$ cat config.mk
export PLATFORM = ihp-sg13g2
export DESIGN_NAME = jk_bank_ctrl
export DESIGN_NICKNAME = d
export VERILOG_FILES = /design/src/rtl/jk_ctrl_pkg.sv /design/src/rtl/jk_cell.sv /design/src/rtl/jk_bank_ctrl.sv
export SDC_FILE = /design/constraint.sdc
export NUM_CORES = 1
export LEC_CHECK = 0
export BUFFER_PORTS_ARGS = -buffer_cell sg13g2_buf_2
export CAP_MARGIN = 20
export CORE_AREA = 22 22 85 88
export DETAILED_ROUTE_END_ITERATION = 6
export DIE_AREA = 0 0 107 110
export GPL_TIMING_DRIVEN = 1
export SYNTH_ARGS = -nofsm -noshare
export SYNTH_HDL_FRONTEND = slang
export SYNTH_HIERARCHICAL = 1
export SYNTH_SLANG_ARGS = --single-unit
export TNS_END_PERCENT = 30
$ cat constraint.sdc
create_clock -name clk -period 1.5 [get_ports clk]
set_input_delay 0.225 -clock clk [delete_from_list [all_inputs] [get_ports clk]]
set_output_delay 0.225 -clock clk [all_outputs]
set_load 0.02 [all_outputs]
$ cat src/rtl/jk_ctrl_pkg.sv
// rtl/jk_ctrl_pkg.sv - command/state types and command-to-J/K decode for jk_bank_ctrl
package jk_ctrl_pkg;

  typedef enum logic [2:0] {
    CMD_HOLD   = 3'd0,
    CMD_CLR    = 3'd1,
    CMD_SET    = 3'd2,
    CMD_TOGGLE = 3'd3,
    CMD_PULSE  = 3'd4
  } cmd_e;

  typedef enum logic {
    ST_IDLE       = 1'b0,
    ST_PULSE_HOLD = 1'b1
  } state_e;

  // {J,K} pairs
  localparam logic [1:0] JK_HOLD   = 2'b00;
  localparam logic [1:0] JK_CLR    = 2'b01;
  localparam logic [1:0] JK_SET    = 2'b10;
  localparam logic [1:0] JK_TOGGLE = 2'b11;

  // PULSE and the reserved codes decode to HOLD; the pulse FSM overrides this when built in.
  function automatic logic [1:0] jk_decode(input logic [2:0] cmd);
    logic [1:0] jk;
    case (cmd)
      CMD_CLR:    jk = JK_CLR;
      CMD_SET:    jk = JK_SET;
      CMD_TOGGLE: jk = JK_TOGGLE;
      default:    jk = JK_HOLD;
    endcase
    return jk;
  endfunction

endpackage

$ cat src/rtl/jk_cell.sv
// rtl/jk_cell.sv - single JK flip-flop with enable and async active-high reset
module jk_cell (
  input  logic clk,
  input  logic reset,
  input  logic en,
  input  logic j,
  input  logic k,
  output logic q
);

  logic q_q;

  always_ff @(posedge clk or posedge reset) begin
    if (reset) begin
      q_q <= 1'b0;
    end else if (en) begin
      case ({j, k})
        2'b01:   q_q <= 1'b0;
        2'b10:   q_q <= 1'b1;
        2'b11:   q_q <= ~q_q;
        default: q_q <= q_q;
      endcase
    end
  end

  assign q = q_q;

endmodule

$ cat src/rtl/jk_bank_ctrl.sv
// rtl/jk_bank_ctrl.sv - two-requester round-robin controller for a bank of JK cells
// PULSE command and its hold FSM are built only when JK_BANK_CTRL_PULSE_EN is defined.
module jk_bank_ctrl
  import jk_ctrl_pkg::*;
#(
  parameter int WIDTH = 8,
  parameter int CNT_W = 4
) (
  input  logic             clk,
  input  logic             reset,
  input  logic             req0_valid,
  input  logic [2:0]       req0_cmd,
  input  logic [WIDTH-1:0] req0_mask,
  output logic             req0_ready,
  input  logic             req1_valid,
  input  logic [2:0]       req1_cmd,
  input  logic [WIDTH-1:0] req1_mask,
  output logic             req1_ready,
  input  logic [CNT_W-1:0] pulse_len,
  output logic [WIDTH-1:0] q,
  output logic             busy
);

  logic             idle;
  logic             ptr_q;   // last requester granted
  logic             gnt0, gnt1, xfer;
  logic [2:0]       cmd_sel;
  logic [WIDTH-1:0] mask_sel;
  logic [WIDTH-1:0] en_vec;
  logic             j_d, k_d;

`ifdef JK_BANK_CTRL_PULSE_EN
  state_e           state_q;
  logic [CNT_W-1:0] cnt_q;
  logic [WIDTH-1:0] mask_q;
  logic             busy_q;

  assign idle = (state_q == ST_IDLE);
  assign busy = busy_q;
`else
  logic unused_pulse_len;

  assign unused_pulse_len = ^pulse_len;
  assign idle = 1'b1;
  assign busy = 1'b0;
`endif

  assign gnt0 = !reset && idle && req0_valid && (!req1_valid || ptr_q);
  assign gnt1 = !reset && idle && req1_valid && (!req0_valid || !ptr_q);
  assign req0_ready = gnt0;
  assign req1_ready = gnt1;
  assign xfer = gnt0 || gnt1;
  assign cmd_sel  = gnt1 ? req1_cmd  : req0_cmd;
  assign mask_sel = gnt1 ? req1_mask : req0_mask;

  always_comb begin
    en_vec     = '0;
    {j_d, k_d} = JK_HOLD;
    if (xfer) begin
      en_vec     = mask_sel;
      {j_d, k_d} = jk_decode(cmd_sel);
`ifdef JK_BANK_CTRL_PULSE_EN
      if (cmd_sel == CMD_PULSE) {j_d, k_d} = JK_SET;
`endif
    end
`ifdef JK_BANK_CTRL_PULSE_EN
    if (state_q == ST_PULSE_HOLD && cnt_q == '0) begin
      en_vec     = mask_q;
      {j_d, k_d} = JK_CLR;
    end
`endif
  end

  always_ff @(posedge clk or posedge reset) begin
    if (reset) begin
      ptr_q <= 1'b1;
    end else if (xfer) begin
      ptr_q <= gnt1;
    end
  end

`ifdef JK_BANK_CTRL_PULSE_EN
  // busy covers only the counted extra cycles; the final CLR cycle is still not accepting.
  always_ff @(posedge clk or posedge reset) begin
    if (reset) begin
      state_q <= ST_IDLE;
      cnt_q   <= '0;
      mask_q  <= '0;
      busy_q  <= 1'b0;
    end else begin
      case (state_q)
        ST_IDLE: begin
          if (xfer && cmd_sel == CMD_PULSE) begin
            state_q <= ST_PULSE_HOLD;
            cnt_q   <= pulse_len;
            mask_q  <= mask_sel;
            busy_q  <= (pulse_len != '0);
          end
        end
        ST_PULSE_HOLD: begin
          if (cnt_q != '0) begin
            cnt_q  <= cnt_q - CNT_W'(1);
            busy_q <= (cnt_q != CNT_W'(1));
          end else begin
            state_q <= ST_IDLE;
            busy_q  <= 1'b0;
          end
        end
        default: state_q <= ST_IDLE;
      endcase
    end
  end
`endif

  for (genvar i = 0; i < WIDTH; i++) begin : g_cell
    jk_cell u_cell (
      .clk   (clk),
      .reset (reset),
      .en    (en_vec[i]),
      .j     (j_d),
      .k     (k_d),
      .q     (q[i])
    );
  end

endmodule

; Word level (Yosys, flattened, before mapping)
; Index checks and enable logic that the tools add are counted.
[word_totals]
reg_bits = 9
inputBits = 30
out_inout_bits = 11
[op_classes]
n_eq_ne = 6
mux = 14
n_bitwise = 8
n_reduce_logical = 20
[op_table]
columns = cell, n
row1 = 1-bit case mux with 3 select lines, 8
row2 = 8-bit 2-to-1 mux, 2
row3 = 2-bit AND reduction, 8
row4 = 1-bit inverter, 8
row5 = 3-bit by 2-bit equality test with 1-bit output (second input constant), 2
row6 = 2-bit case mux with 3 select lines, 1
row7 = 2-bit equality test (second input constant), 2
row8 = 1-bit logical AND, 4
row9 = 1-bit logical NOT, 4
row10 = 3-bit by 1-bit equality test with 1-bit output (second input constant), 1
row11 = 1-bit logical OR, 3
row12 = 3-bit 2-to-1 mux, 1
row13 = 3-bit nonzero test, 1
row14 = 2-bit by 1-bit equality test with 1-bit output (second input constant), 1
row15 = 1-bit 2-to-1 mux, 2

; Depth between registers and ports, before layout
; Gate-level depths: netlist of run 1.
[depth]
ltp_word = 10
depth_mapped = 7
ltp_nobuf = 6

; Modules after synthesis
; Netlist of run 1, hierarchy kept.
[by_module_without_submodules]
columns = module, instances, cells_each, area_per_inst_um2, seq_area_each_um2
row1 = jk_cell, 8, 5, 81.6, 49.0
row2 = jk_bank_ctrl, 1, 39, 418.8, 49.0

; Worst setup path before layout of run 1
; Ideal clock, no wire load.
[synth_path]
path_kind = input to register
start = in reset
end = reg g_cell[0].u_cell.q_q
arrival_time_ps = 1063
required_ps = 1382
slack_ps = 319
stages = 6
n_path_buf = 0
path_cell_list = nand2b_2 a21oi_2 nand2b_2 o21ai_1 nand3_1 nor2b_1
[synth_between]
word_cells_on_any_way = 21
classes_between = eq/ne: 6 / mux: 7 / reduce/logical: 8
[synth_lines]
columns = item, line
row1 = from (decl), jk_bank_ctrl.sv:10  ; input logic reset,
row2 = 1-bit logical NOT (no line) *, -
row3 = 1-bit logical AND * (2 in series), jk_bank_ctrl.sv:48  ; assign gnt0 = !reset && idle && req0_valid && (!req1_valid || ptr_q);
row4 = named net req0_ready, jk_bank_ctrl.sv:14  ; output logic req0_ready,
row5 = 1-bit logical OR *, jk_bank_ctrl.sv:52  ; assign xfer = gnt0 || gnt1;
row6 = 1-bit 2-to-1 mux *, jk_bank_ctrl.sv:59  ; if (xfer) begin
row7 = named net k_d, jk_bank_ctrl.sv:30  ; logic j_d, k_d;
row8 = 2-bit by 1-bit equality test with 1-bit output or 2-bit equality test (tied branches), jk_cell.sv:17  ; case ({j, k})
row9 = 3-bit nonzero test (no line), -
row10 = 2-bit AND reduction (no line), -
row11 = to (signal assigned), jk_cell.sv:20  ; 2'b11: q_q <= ~q_q;
row12 = to (signal assigned), jk_cell.sv:21  ; default: q_q <= q_q;
row13 = to (decl), jk_cell.sv:11  ; logic q_q;
; The timed path passes the listed nets; every way through them passes the cells marked *.
; A chain may end at the register's enable or synchronous reset.

; Final worst setup path of run 1
[layout_path]
start = reg ptr_q
end = reg g_cell[1].u_cell.q_q
[layout_between]
elab_chain_len = 10
word_cells_on_any_way = 21
classes_between = eq/ne: 6 / mux: 7 / reduce/logical: 8
[layout_lines]
columns = item, line
row1 = from (decl), jk_bank_ctrl.sv:25  ; logic ptr_q;
row2 = from (signal assigned), jk_bank_ctrl.sv:78  ; ptr_q <= gnt1;
row3 = 1-bit logical NOT, jk_bank_ctrl.sv:49  ; assign gnt1 = !reset && idle && req1_valid && (!req0_valid || !ptr_q);
row4 = 1-bit logical OR, jk_bank_ctrl.sv:49
row5 = 1-bit logical AND, jk_bank_ctrl.sv:49
row6 = 3-bit 2-to-1 mux, jk_bank_ctrl.sv:53  ; assign cmd_sel = gnt1 ? req1_cmd : req0_cmd;
row7 = 3-bit by 2-bit equality test with 1-bit output or 3-bit by 1-bit equality test with 1-bit output (tied branches), jk_ctrl_pkg.sv:26  ; case (cmd)
row8 = 2-bit case mux with 3 select lines, jk_ctrl_pkg.sv:26
row9 = 1-bit 2-to-1 mux *, jk_bank_ctrl.sv:59
row10 = named net k_d, jk_bank_ctrl.sv:30
row11 = 2-bit by 1-bit equality test with 1-bit output or 2-bit equality test (tied branches), jk_cell.sv:17
row12 = 3-bit nonzero test (no line), -
row13 = 2-bit AND reduction (no line), -
row14 = to (signal assigned), jk_cell.sv:20
row15 = to (signal assigned), jk_cell.sv:21
row16 = to (decl), jk_cell.sv:11
; Marks and branches as above.

==> flow_summary_export.csv, run 1 <==
group,metric,value,unit
status,outcome,"finished, final reports clean",
place,place_ws,0.0533,ns
route,via_per_inst,4.98,
timing,whs,0.267,ns
timing,fin_ws,0.213,ns
clocking,cts-hold-fix-buffers,0,
synth,ys_ff_latch,9,
floorplan,initial_core_util,26.5,%
timing,fin_skew,0.00200,ns
route,ant_nets,0,
worst_setup_path,critPathRequiredTime,1.54,ns
worst_hold_path,hp-class,"in2reg",
route,drtIter0Drc,12,
grt,grt_max_degree,9,
clocking,tritoncts,"done",
finish,drive_above_1_share,35.8,%
synth,synth_largest_area_cell,"dfrbpq_1",
worst_setup_path,critical_path.endpoint_type,"flip-flop",
timing,max_freq,777,MHz
place,dpl.hpwl,2400,um
clocking,cts.sinks,9,
worst_setup_path,criticalPathCategory,"reg2reg",
finish,fin_nets,151,
timing,setup_tns,0,ns
place,dpl-instance-area,1390,sq um
route,vias,598,
place,portBuffers,35,
finish,fill_cells,274,
grt,use_metal2,9.15,%
grt,grt_use_total,3.43,%
floorplan,rows,17,
grt,first_global_vias,675,
clocking,cts_resized,0,
worst_setup_path,critPathArrivalTime,1.33,ns
pwr,p_leak,169,nW
pwr,power.total,0.839,mW
grt,antenna_found_initial,0,
grt,top_usage_layer,"Metal2",
synth,synth_nets,109,
timing,finalCriticalPeriod,1.29,ns
clocking,clk_pin_slew_worst_paths,0.05,ns
timing,setup_viol,0,
finish,area_delta_synth_final,32.5,%
clocking,cts_inserted_buffers,3,
clocking,clock_latency,0.15,ns
route,route.detailed.drc,0,
floorplan,dieArea,11800,sq um
place,gp_congestion,0.514,
pwr,powerDensity,591,nW/um^2
worst_setup_path,cp_max_fo,8,
synth,synth_cell_types,15,
timing,rsz0062_at_grt,"no",
flow_run,max-cap-violations,0,
route,wl,2810,um
timing,finalHoldViolCount,0,
floorplan,tap_cells,0,
grt,grt_pass1_wl,4360,um
timing,drv_fanout,0,
clocking,clock_path_buffers,2,
synth,syn_inst,79,
pwr,peakVddDrop,2240,uV
floorplan,dieHeight,110,um
grt,grt_overflow_total,0,
synth,ys_seq_area_share,41.1,%
clocking,post-cts-setup-buffers,0,
synth,synth_area_per_cell,13.6,sq um
timing,finalCritPeriodShare,85.8,%
floorplan,core_area,4040,sq um
clocking,root_buffer,"buf_2",
worst_setup_path,startpoint_type,"flip-flop",
grt,grt_use_metal3,5.03,%
floorplan,pin_count,41,
timing,worstMarginPinSlew,0.426,ns
worst_setup_path,r2r_setup_slack,0.21,ns
clocking,h-tree-depth,1,
synth,ys_warn_count,11,
synth,synth.cell_area,1070,sq um
route,firstDrtPassIters,4,
floorplan,fp.dieW,107,um
timing,relSlewSlack,83.0,%
timing,drv_slew,0,
finish,antenna_cells,0,
finish,final_cell_area,1420,sq um
grt,use_metal4,0,%
route,wl_per_cell,23.4,um
synth,synth.top_cell.area_share,41.1,%
synth,netlist_top_cells_area,"dfrbpq_1 (41%), inv_1 (11%), a22oi_1 (8.1%)",
## cell usage in the layout (no fill, tap or decap), drive strengths merged
master  Yosys  final
a21oi      10     10
nor2b       8      8
mux2        2      2
nand2b      3      3
nand2       1      1
a22oi       8      8
tielo       1      1
nand3b      2      2
dfrbpq      9      9
nand3       8      8
o21ai       3      3
inv        22     23
buf         2     42
## final timing paths
check                      depth (start not counted)               start            endpoint
setup / recovery                                   6               ptr_q  g_cell[1].u_cell/q
hold / removal                                     3          req0_valid               ptr_q
setup reg to reg                                   6               ptr_q  g_cell[1].u_cell/q
hold reg to reg                                    2  g_cell[5].u_cell/q  g_cell[5].u_cell/q
max in group asynchronous                          3               reset  g_cell[3].u_cell/q
min in group asynchronous                          2               reset               ptr_q
## sequential cells by signal, summed over array words and instances, names as in the netlist
| signal | flops |
|---|---|
| g_cell.u_cell/q | 8 |
| ptr_q | 1 |
## per-layer routing
metal	up-vias	wire length, um
Metal4	0	13
Metal1	342	-
Metal5	-	0
Metal2	250	1710
Metal3	6	1090
## cells by family (layout without fill, tap and decap cells)
| family | Yosys count | in the layout | synth area share (%) |
|---|---|---|---|
| and+or+nand+nor | 22 | 22 | 20.6 |
| DFF | 9 | 9 | 41.1 |
| AOI/OAI and AO/OA | 21 | 21 | 20.1 |
| other | 1 | 1 | 0.677 |
| muxes | 2 | 2 | 3.39 |
| buffers and inverters | 24 | 65 | 14.0 |
## final cells by class
cell class | instances | area, sq um | share of cell area (%)
multi-input cells | 45 | 474 | 33.3
repair buffers | 39 | 347 | 24.4
clock buffers | 3 | 27.2 | 1.92
flip-flops and latches | 9 | 441 | 31.0
tie cells | 1 | 7.26 | 0.511
inverters | 22 | 120 | 8.43
clock inverters | 1 | 5.44 | 0.383
## cell usage after synthesis, drive strengths merged
cell type and instances:
o21ai 3, mux2 2, inv 22, a22oi 8, nor2b 8, buf 2
nand2b 3, nand2 1, dfrbpq 9, nand3 8, nand3b 2, a21oi 10
tielo 1
## stage by stage
step / instances / util [%]
3_3_place_gp: 116 / 34.4
2_1_floorplan: 79 / -
5_1_grt: 120 / 35.2
3_5_place_dp: 116 / 34.4
4_1_cts: 120 / 35.2
6_report: 120 / 35.2
## critical path, cell delays in order, from the launching register on
cell and delay [ns]:
dfrbpq_1 0.23, inv_1 0.06, a21oi_2 0.11, mux2_1 0.18, o21ai_1 0.35, nand3_1 0.15, nor2b_1 0.10
## power by group
group | total (mW) | switching [mW] | internal [mW]
registers | 0.501 | 0.0460 | 0.455
clock network | 0.0918 | 0.0499 | 0.0417
logic | 0.247 | 0.143 | 0.104
Note: power is estimated with default switching activity, not from simulation.
==> run 2, diff against run 1 <==
--- a/config.mk
+++ b/config.mk
@@ -7,10 +7,11 @@
 export LEC_CHECK = 0
 export BUFFER_PORTS_ARGS = -buffer_cell sg13g2_buf_2
 export CAP_MARGIN = 20
-export CORE_AREA = 22 22 85 88
+export CORE_AREA = 20 20 83 86
 export DETAILED_ROUTE_END_ITERATION = 6
-export DIE_AREA = 0 0 107 110
+export DIE_AREA = 0 0 103 106
 export GPL_TIMING_DRIVEN = 1
+export RECOVER_POWER = 25
 export SYNTH_ARGS = -nofsm -noshare
 export SYNTH_HDL_FRONTEND = slang
 export SYNTH_HIERARCHICAL = 1
==> run 2 against run 1 <==
  * Clock skew decreased by 0.0010 ns
  * Flip-flop and latch count unchanged
  * Critical path depth did not move
  * Register-to-register slack lost 0.06 ns
  * Clock-buffer cell count stayed put
  * First-iteration DRC count up 67%
  * Design area up 0.25%
  * Worst hold slack improved by 0.020 ns
  * Maximum frequency shrank 4.3%
  * Sequential power about the same
==> flow_summary_export.csv, run 2 (synthesis gave the netlist of run 1 again) <==
group,metric,value,unit
timing,max_freq,744,MHz
worst_hold_path,hp-class,"in2reg",
timing,finalHoldViolCount,0,
timing,fin_ws,0.156,ns
route,wl,2840,um
pwr,peakVddDrop,2270,uV
pwr,powerDensity,591,nW/um^2
pwr,p_int,0.600,mW
place,dpl.hpwl,2360,um
pwr,switching_power,0.242,mW
worst_setup_path,max_stage_delay,0.34,ns
worst_setup_path,critPathBufInv,1,
finish,fin_cells,121,
route,vias,632,
finish,fin_nets,152,
grt,grt_overflow_total,0,
route,route.metal4.wl,13,um
flow_run,max-cap-violations,0,
worst_setup_path,r2r_setup_slack,0.16,ns
worst_setup_path,critPathArrivalTime,1.38,ns
clocking,cts.sinks,9,
finish,antenna_cells,0,
worst_setup_path,crit_start,"ptr_q",
finish,largest_register_ffs,8,
timing,setup_viol,0,
pwr,switching_share,28.7,%
clocking,h-tree-depth,1,
place,dpl-instance-area,1380,sq um
worst_setup_path,critPathSlowestCell,"o21ai_1",
clocking,cts_inserted_buffers,3,
worst_setup_path,critical_path.endpoint_type,"flip-flop",
place,placedCellCount,115,
route,via_per_inst,5.22,
place,gp_congestion,0.543,
floorplan,tap_cells,0,
route,ant_nets,0,
place,portBuffers,35,
clocking,root_buffer,"buf_2",
worst_setup_path,path_cells,"inv_1 -> a21oi_2 -> mux2_1 -> o21ai_1 -> a21oi_1 -> nor2b_1",
grt,grt_max_degree,9,
timing,finalCriticalPeriod,1.34,ns
route,wl_metal3,1320,um
grt,grt_use_total,3.88,%
finish,layout_commonest_cell,"buf_2",
clocking,clock_latency,0.16,ns
timing,worstMarginPinSlew,0.419,ns
grt,antenna_found_initial,0,
floorplan,fp.dieW,103,um
floorplan,initial_core_util,28.4,%
worst_hold_path,min_from,"req0_valid",
timing,finalCritPeriodShare,89.6,%
floorplan,core_area,3770,sq um
timing,drv_slew,0,
grt,first_global_vias,653,
finish,final_cell_area,1420,sq um
floorplan,dieArea,10900,sq um
pwr,p_leak,151,nW
worst_setup_path,startpoint_type,"flip-flop",
worst_setup_path,critPathRequiredTime,1.53,ns
floorplan,dieHeight,106,um
worst_setup_path,cp_max_fo,8,
worst_setup_path,crit_family,"compound AO/OA/AOI/OAI gates",
timing,rsz0062_at_grt,"no",
finish,area_delta_synth_final,32.8,%
status,outcome,"finished, final reports clean",
route,drtIter0Drc,20,
worst_setup_path,reg2reg_from,"ptr_q",
finish,fill_cells,259,
clocking,clk_pin_slew_worst_paths,0.05,ns
route,firstDrtPassIters,4,
finish,drive_above_1_share,35.5,%
clocking,clock_path_buffers,2,
floorplan,rows,16,
route,route.detailed.drc,0,
finish,most-common-layout-cells,"buf_2 (39), inv_1 (23), dfrbpq_1 (9)",
route,wl_metal2,1510,um
timing,relSlewSlack,83.3,%
grt,grt_pass1_wl,4410,um
floorplan,pin_count,41,
timing,fin_skew,0.000976,ns
pwr,p_clk_share,11.0,%
place,place_ws,-0.0458,ns
worst_setup_path,criticalPathCategory,"reg2reg",
clocking,tritoncts,"done",
route,wl_per_cell,23.5,um
pwr,comb_power_share,29.6,%
pwr,power_frac_seq,59.3,%
timing,drv_fanout,0,
## run 2: changes by cell type in the layout (fill, tap and decap cells not counted), sizes merged
| cell | delta |
|---|---|
| buf | +1 |
## run 2: worst paths after layout
check / to / cells after the start
setup / recovery: g_cell[7].u_cell/q / 6
hold / removal: ptr_q / 3
setup reg to reg: g_cell[7].u_cell/q / 6
hold reg to reg: g_cell[3].u_cell/q / 2
max in group asynchronous: g_cell[0].u_cell/q / 3
min in group asynchronous: ptr_q / 2
## run 2: final cells by class
class / count / area (sq um) / share of cell area, %
Sequential cell: 9 / 441 / 31.0
Tie cell: 1 / 7.26 / 0.510
Inverter: 22 / 120 / 8.41
Timing Repair Buffer: 40 / 356 / 25.0
Clock inverter: 1 / 5.44 / 0.382
Clock buffer: 3 / 27.2 / 1.91
Multi-Input combinational cell: 45 / 468 / 32.9
## run 2: layer usage
| layer | part of all wire [%] | track usage (%) | vias to the layer above |
|---|---|---|---|
| Metal1 | - | - | 344 |
| Metal2 | 53 | 9.56 | 283 |
| Metal3 | 47 | 6.42 | 5 |
| Metal4 | 0.46 | 0 | 0 |
| Metal5 | 0 | 0 | - |
## run 2: power groups by stage
stage                     combinational [mW]  clock [mW]  sequential [mW]
final                                  0.250      0.0927            0.500
after global routing                   0.278       0.104            0.513
after global placement                 0.245           0            0.502
after detailed placement               0.253           0            0.506
after CTS                              0.254      0.0955            0.502
after floorplan                       0.0790           0            0.551
## run 2: through the flow
stage	total power, mW	util (%)	setup TNS [ns]	hold WS (ns)
floorplan	0.630	-	0	0.294
global placement	0.748	36.6	0	0.282
detailed placement	0.759	36.6	-0.282	0.286
CTS	0.851	37.5	0	0.258
global route	0.895	37.7	0	0.300
finish	0.842	37.7	0	0.287
## run 2: worst reg2reg max path: cells and delay by family, from the launching register on
kind | cells | stage delay, ns
AO/OA/AOI/OAI | 3 | 0.66
buffers and inverters | 1 | 0.07
flip-flops | 1 | 0.22
multiplexers | 1 | 0.20
AND/OR/NAND/NOR | 1 | 0.07
## run 2: what timing repair did
item,4_1_cts,5_1_grt
hold buffers,0,0
resized for setup,0,0
setup buffers,0,2
endpoints found under the setup margin,0,2
==> run 3, diff against run 2 <==
--- a/config.mk
+++ b/config.mk
@@ -11,7 +11,7 @@
 export DETAILED_ROUTE_END_ITERATION = 6
 export DIE_AREA = 0 0 103 106
 export GPL_TIMING_DRIVEN = 1
-export RECOVER_POWER = 25
+export RECOVER_POWER = 100
 export SYNTH_ARGS = -nofsm -noshare
 export SYNTH_HDL_FRONTEND = slang
 export SYNTH_HIERARCHICAL = 1
==> run 3 against run 2 <==
  * Routed wire length is 0.28% higher
  * Maximum frequency hardly changed
  * Global-route usage stayed put
  * Core utilization is 0.43 points lower
  * Critical path depth stayed put
  * Power is 2.4% lower
  * Register-to-register slack hardly changed
  * Die area stayed put
  * Clock-buffer cell count stayed put
  * Non-clock buffer count stayed put
  * Sequential power hardly changed
==> flow_summary_export.csv, run 3 (synthesis gave the netlist of run 1 again) <==
group,metric,value,unit
place,placedCellCount,115,
finish,fin_cells,121,
floorplan,tap_cells,0,
grt,grt_overflow_total,0,
worst_setup_path,critical_path.endpoint_type,"flip-flop",
finish,area_delta_synth_final,31.3,%
place,dpl.hpwl,2360,um
worst_setup_path,cp_max_fo,8,
finish,antenna_cells,0,
finish,regArea,441,sq um
clocking,cts-hold-fix-buffers,0,
finish,most-common-layout-cells,"buf_2 (30), inv_1 (23), buf_1 (13)",
clocking,tritoncts,"done",
route,route.detailed.drc,0,
grt,grt_use_total,3.88,%
floorplan,fp.dieW,103,um
grt,grt_max_degree,9,
finish,drive_above_1_share,28.1,%
clocking,root_buffer,"buf_2",
finish,final_core_util,37.3,%
status,outcome,"finished, final reports clean",
timing,whs,0.287,ns
route,vias,638,
floorplan,pin_count,41,
worst_setup_path,critPathBufInv,1,
worst_setup_path,critPathRequiredTime,1.53,ns
finish,multiInputGateArea,468,sq um
route,via_per_inst,5.27,
timing,setup_viol,0,
timing,finalHoldViolCount,0,
clocking,cts_inserted_buffers,3,
finish,layout_commonest_cell,"buf_2",
timing,max_freq,744,MHz
pwr,p_leak,151,nW
clocking,clock_latency,0.16,ns
timing,worstMarginPinSlew,0.419,ns
worst_hold_path,hp-class,"in2reg",
timing,finalCriticalPeriod,1.34,ns
clocking,clock_path_buffers,2,
floorplan,core_area,3770,sq um
floorplan,rows,16,
pwr,powerDensity,583,nW/um^2
pwr,power.total,0.821,mW
route,wl_per_cell,23.6,um
route,drtIter0Drc,23,
place,portBuffers,35,
timing,drv_fanout,0,
worst_setup_path,r2r_setup_slack,0.16,ns
timing,fin_skew,0.00176,ns
finish,fill_cells,260,
timing,relSlewSlack,83.3,%
worst_setup_path,max_stage_delay,0.34,ns
worst_setup_path,critPathArrivalTime,1.38,ns
timing,drv_slew,0,
clocking,cts.sinks,9,
flow_run,max-cap-violations,0,
floorplan,initial_core_util,28.4,%
worst_setup_path,startpoint_type,"flip-flop",
grt,grt_pass1_wl,4410,um
route,firstDrtPassIters,4,
grt,first_global_vias,653,
finish,fin_nets,152,
pwr,peakVddDrop,2340,uV
worst_setup_path,crit_family,"compound AO/OA/AOI/OAI gates",
worst_setup_path,criticalPathCategory,"reg2reg",
route,ant_nets,0,
place,gp_congestion,0.543,
clocking,clk_pin_slew_worst_paths,0.05,ns
worst_setup_path,critPathSlowestCell,"o21ai_1",
floorplan,dieArea,10900,sq um
route,wl,2850,um
timing,finalCritPeriodShare,89.7,%
grt,antenna_found_initial,0,
clocking,h-tree-depth,1,
timing,rsz0062_at_grt,"no",
finish,largest_register_ffs,8,
floorplan,dieHeight,106,um
worst_setup_path,path_cells,"inv_1 -> a21oi_2 -> mux2_1 -> o21ai_1 -> a21oi_1 -> nor2b_1",
timing,setup_tns,0,ns
==> run 3: changes by cell type in the layout (fill, tap and decap cells not counted) <==
cell	before	now
buf_2	39	30
buf_1	4	13
==> run 3: worst paths after layout <==
check	from	endpoint	cells after the start
worst max-delay path	ptr_q	g_cell[7].u_cell/q	6
worst min-delay path	req0_valid	ptr_q	3
worst max register to register	ptr_q	g_cell[7].u_cell/q	6
worst min register to register	g_cell[3].u_cell/q	g_cell[3].u_cell/q	2
max in group asynchronous	reset	g_cell[0].u_cell/q	3
min in group asynchronous	reset	ptr_q	2
==> run 3: where the power goes <==
group	internal [mW]	switching [mW]
registers	0.455	0.0441
clock network	0.0417	0.0515
logic	0.0848	0.144
==> run 3: repair_timing <==
item                       CTS  global route
setup buffers                0             2
resized for setup            0             0
setup endpoints to repair    0             2
hold endpoints to repair     0             0
==> run 3: layer usage <==
metal	track usage, %	wire, um	vias to the layer above
Metal1	-	-	344
Metal2	9.56	1510	289
Metal3	6.42	1330	5
Metal4	0	13	0
Metal5	0	0	-
==> run 3: layout make-up <==
class | instances | share of cell area, %
tie cells | 1 | 0.515
multi-input cells | 45 | 33.2
clock inverters | 1 | 0.387
repair buffers | 40 | 24.1
flip-flops and latches | 9 | 31.3
clock buffers | 3 | 1.93
inverters | 22 | 8.51
==> run 3: worst register-to-register path, stage delays in order, from the launching register on <==
cell	delay [ns]
dfrbpq_1	0.22
inv_1	0.07
a21oi_2	0.17
mux2_1	0.20
o21ai_1	0.34
a21oi_1	0.15
nor2b_1	0.07
==> run 3: through the flow <==
stage	instance area [sq um]	worst slack, ns
3_5_place_dp	1380	-0.0458
2_1_floorplan	1070	0.319
6_report	1410	0.155
5_1_grt	1410	0.0128
3_3_place_gp	1380	0.0249
4_1_cts	1410	0.0912
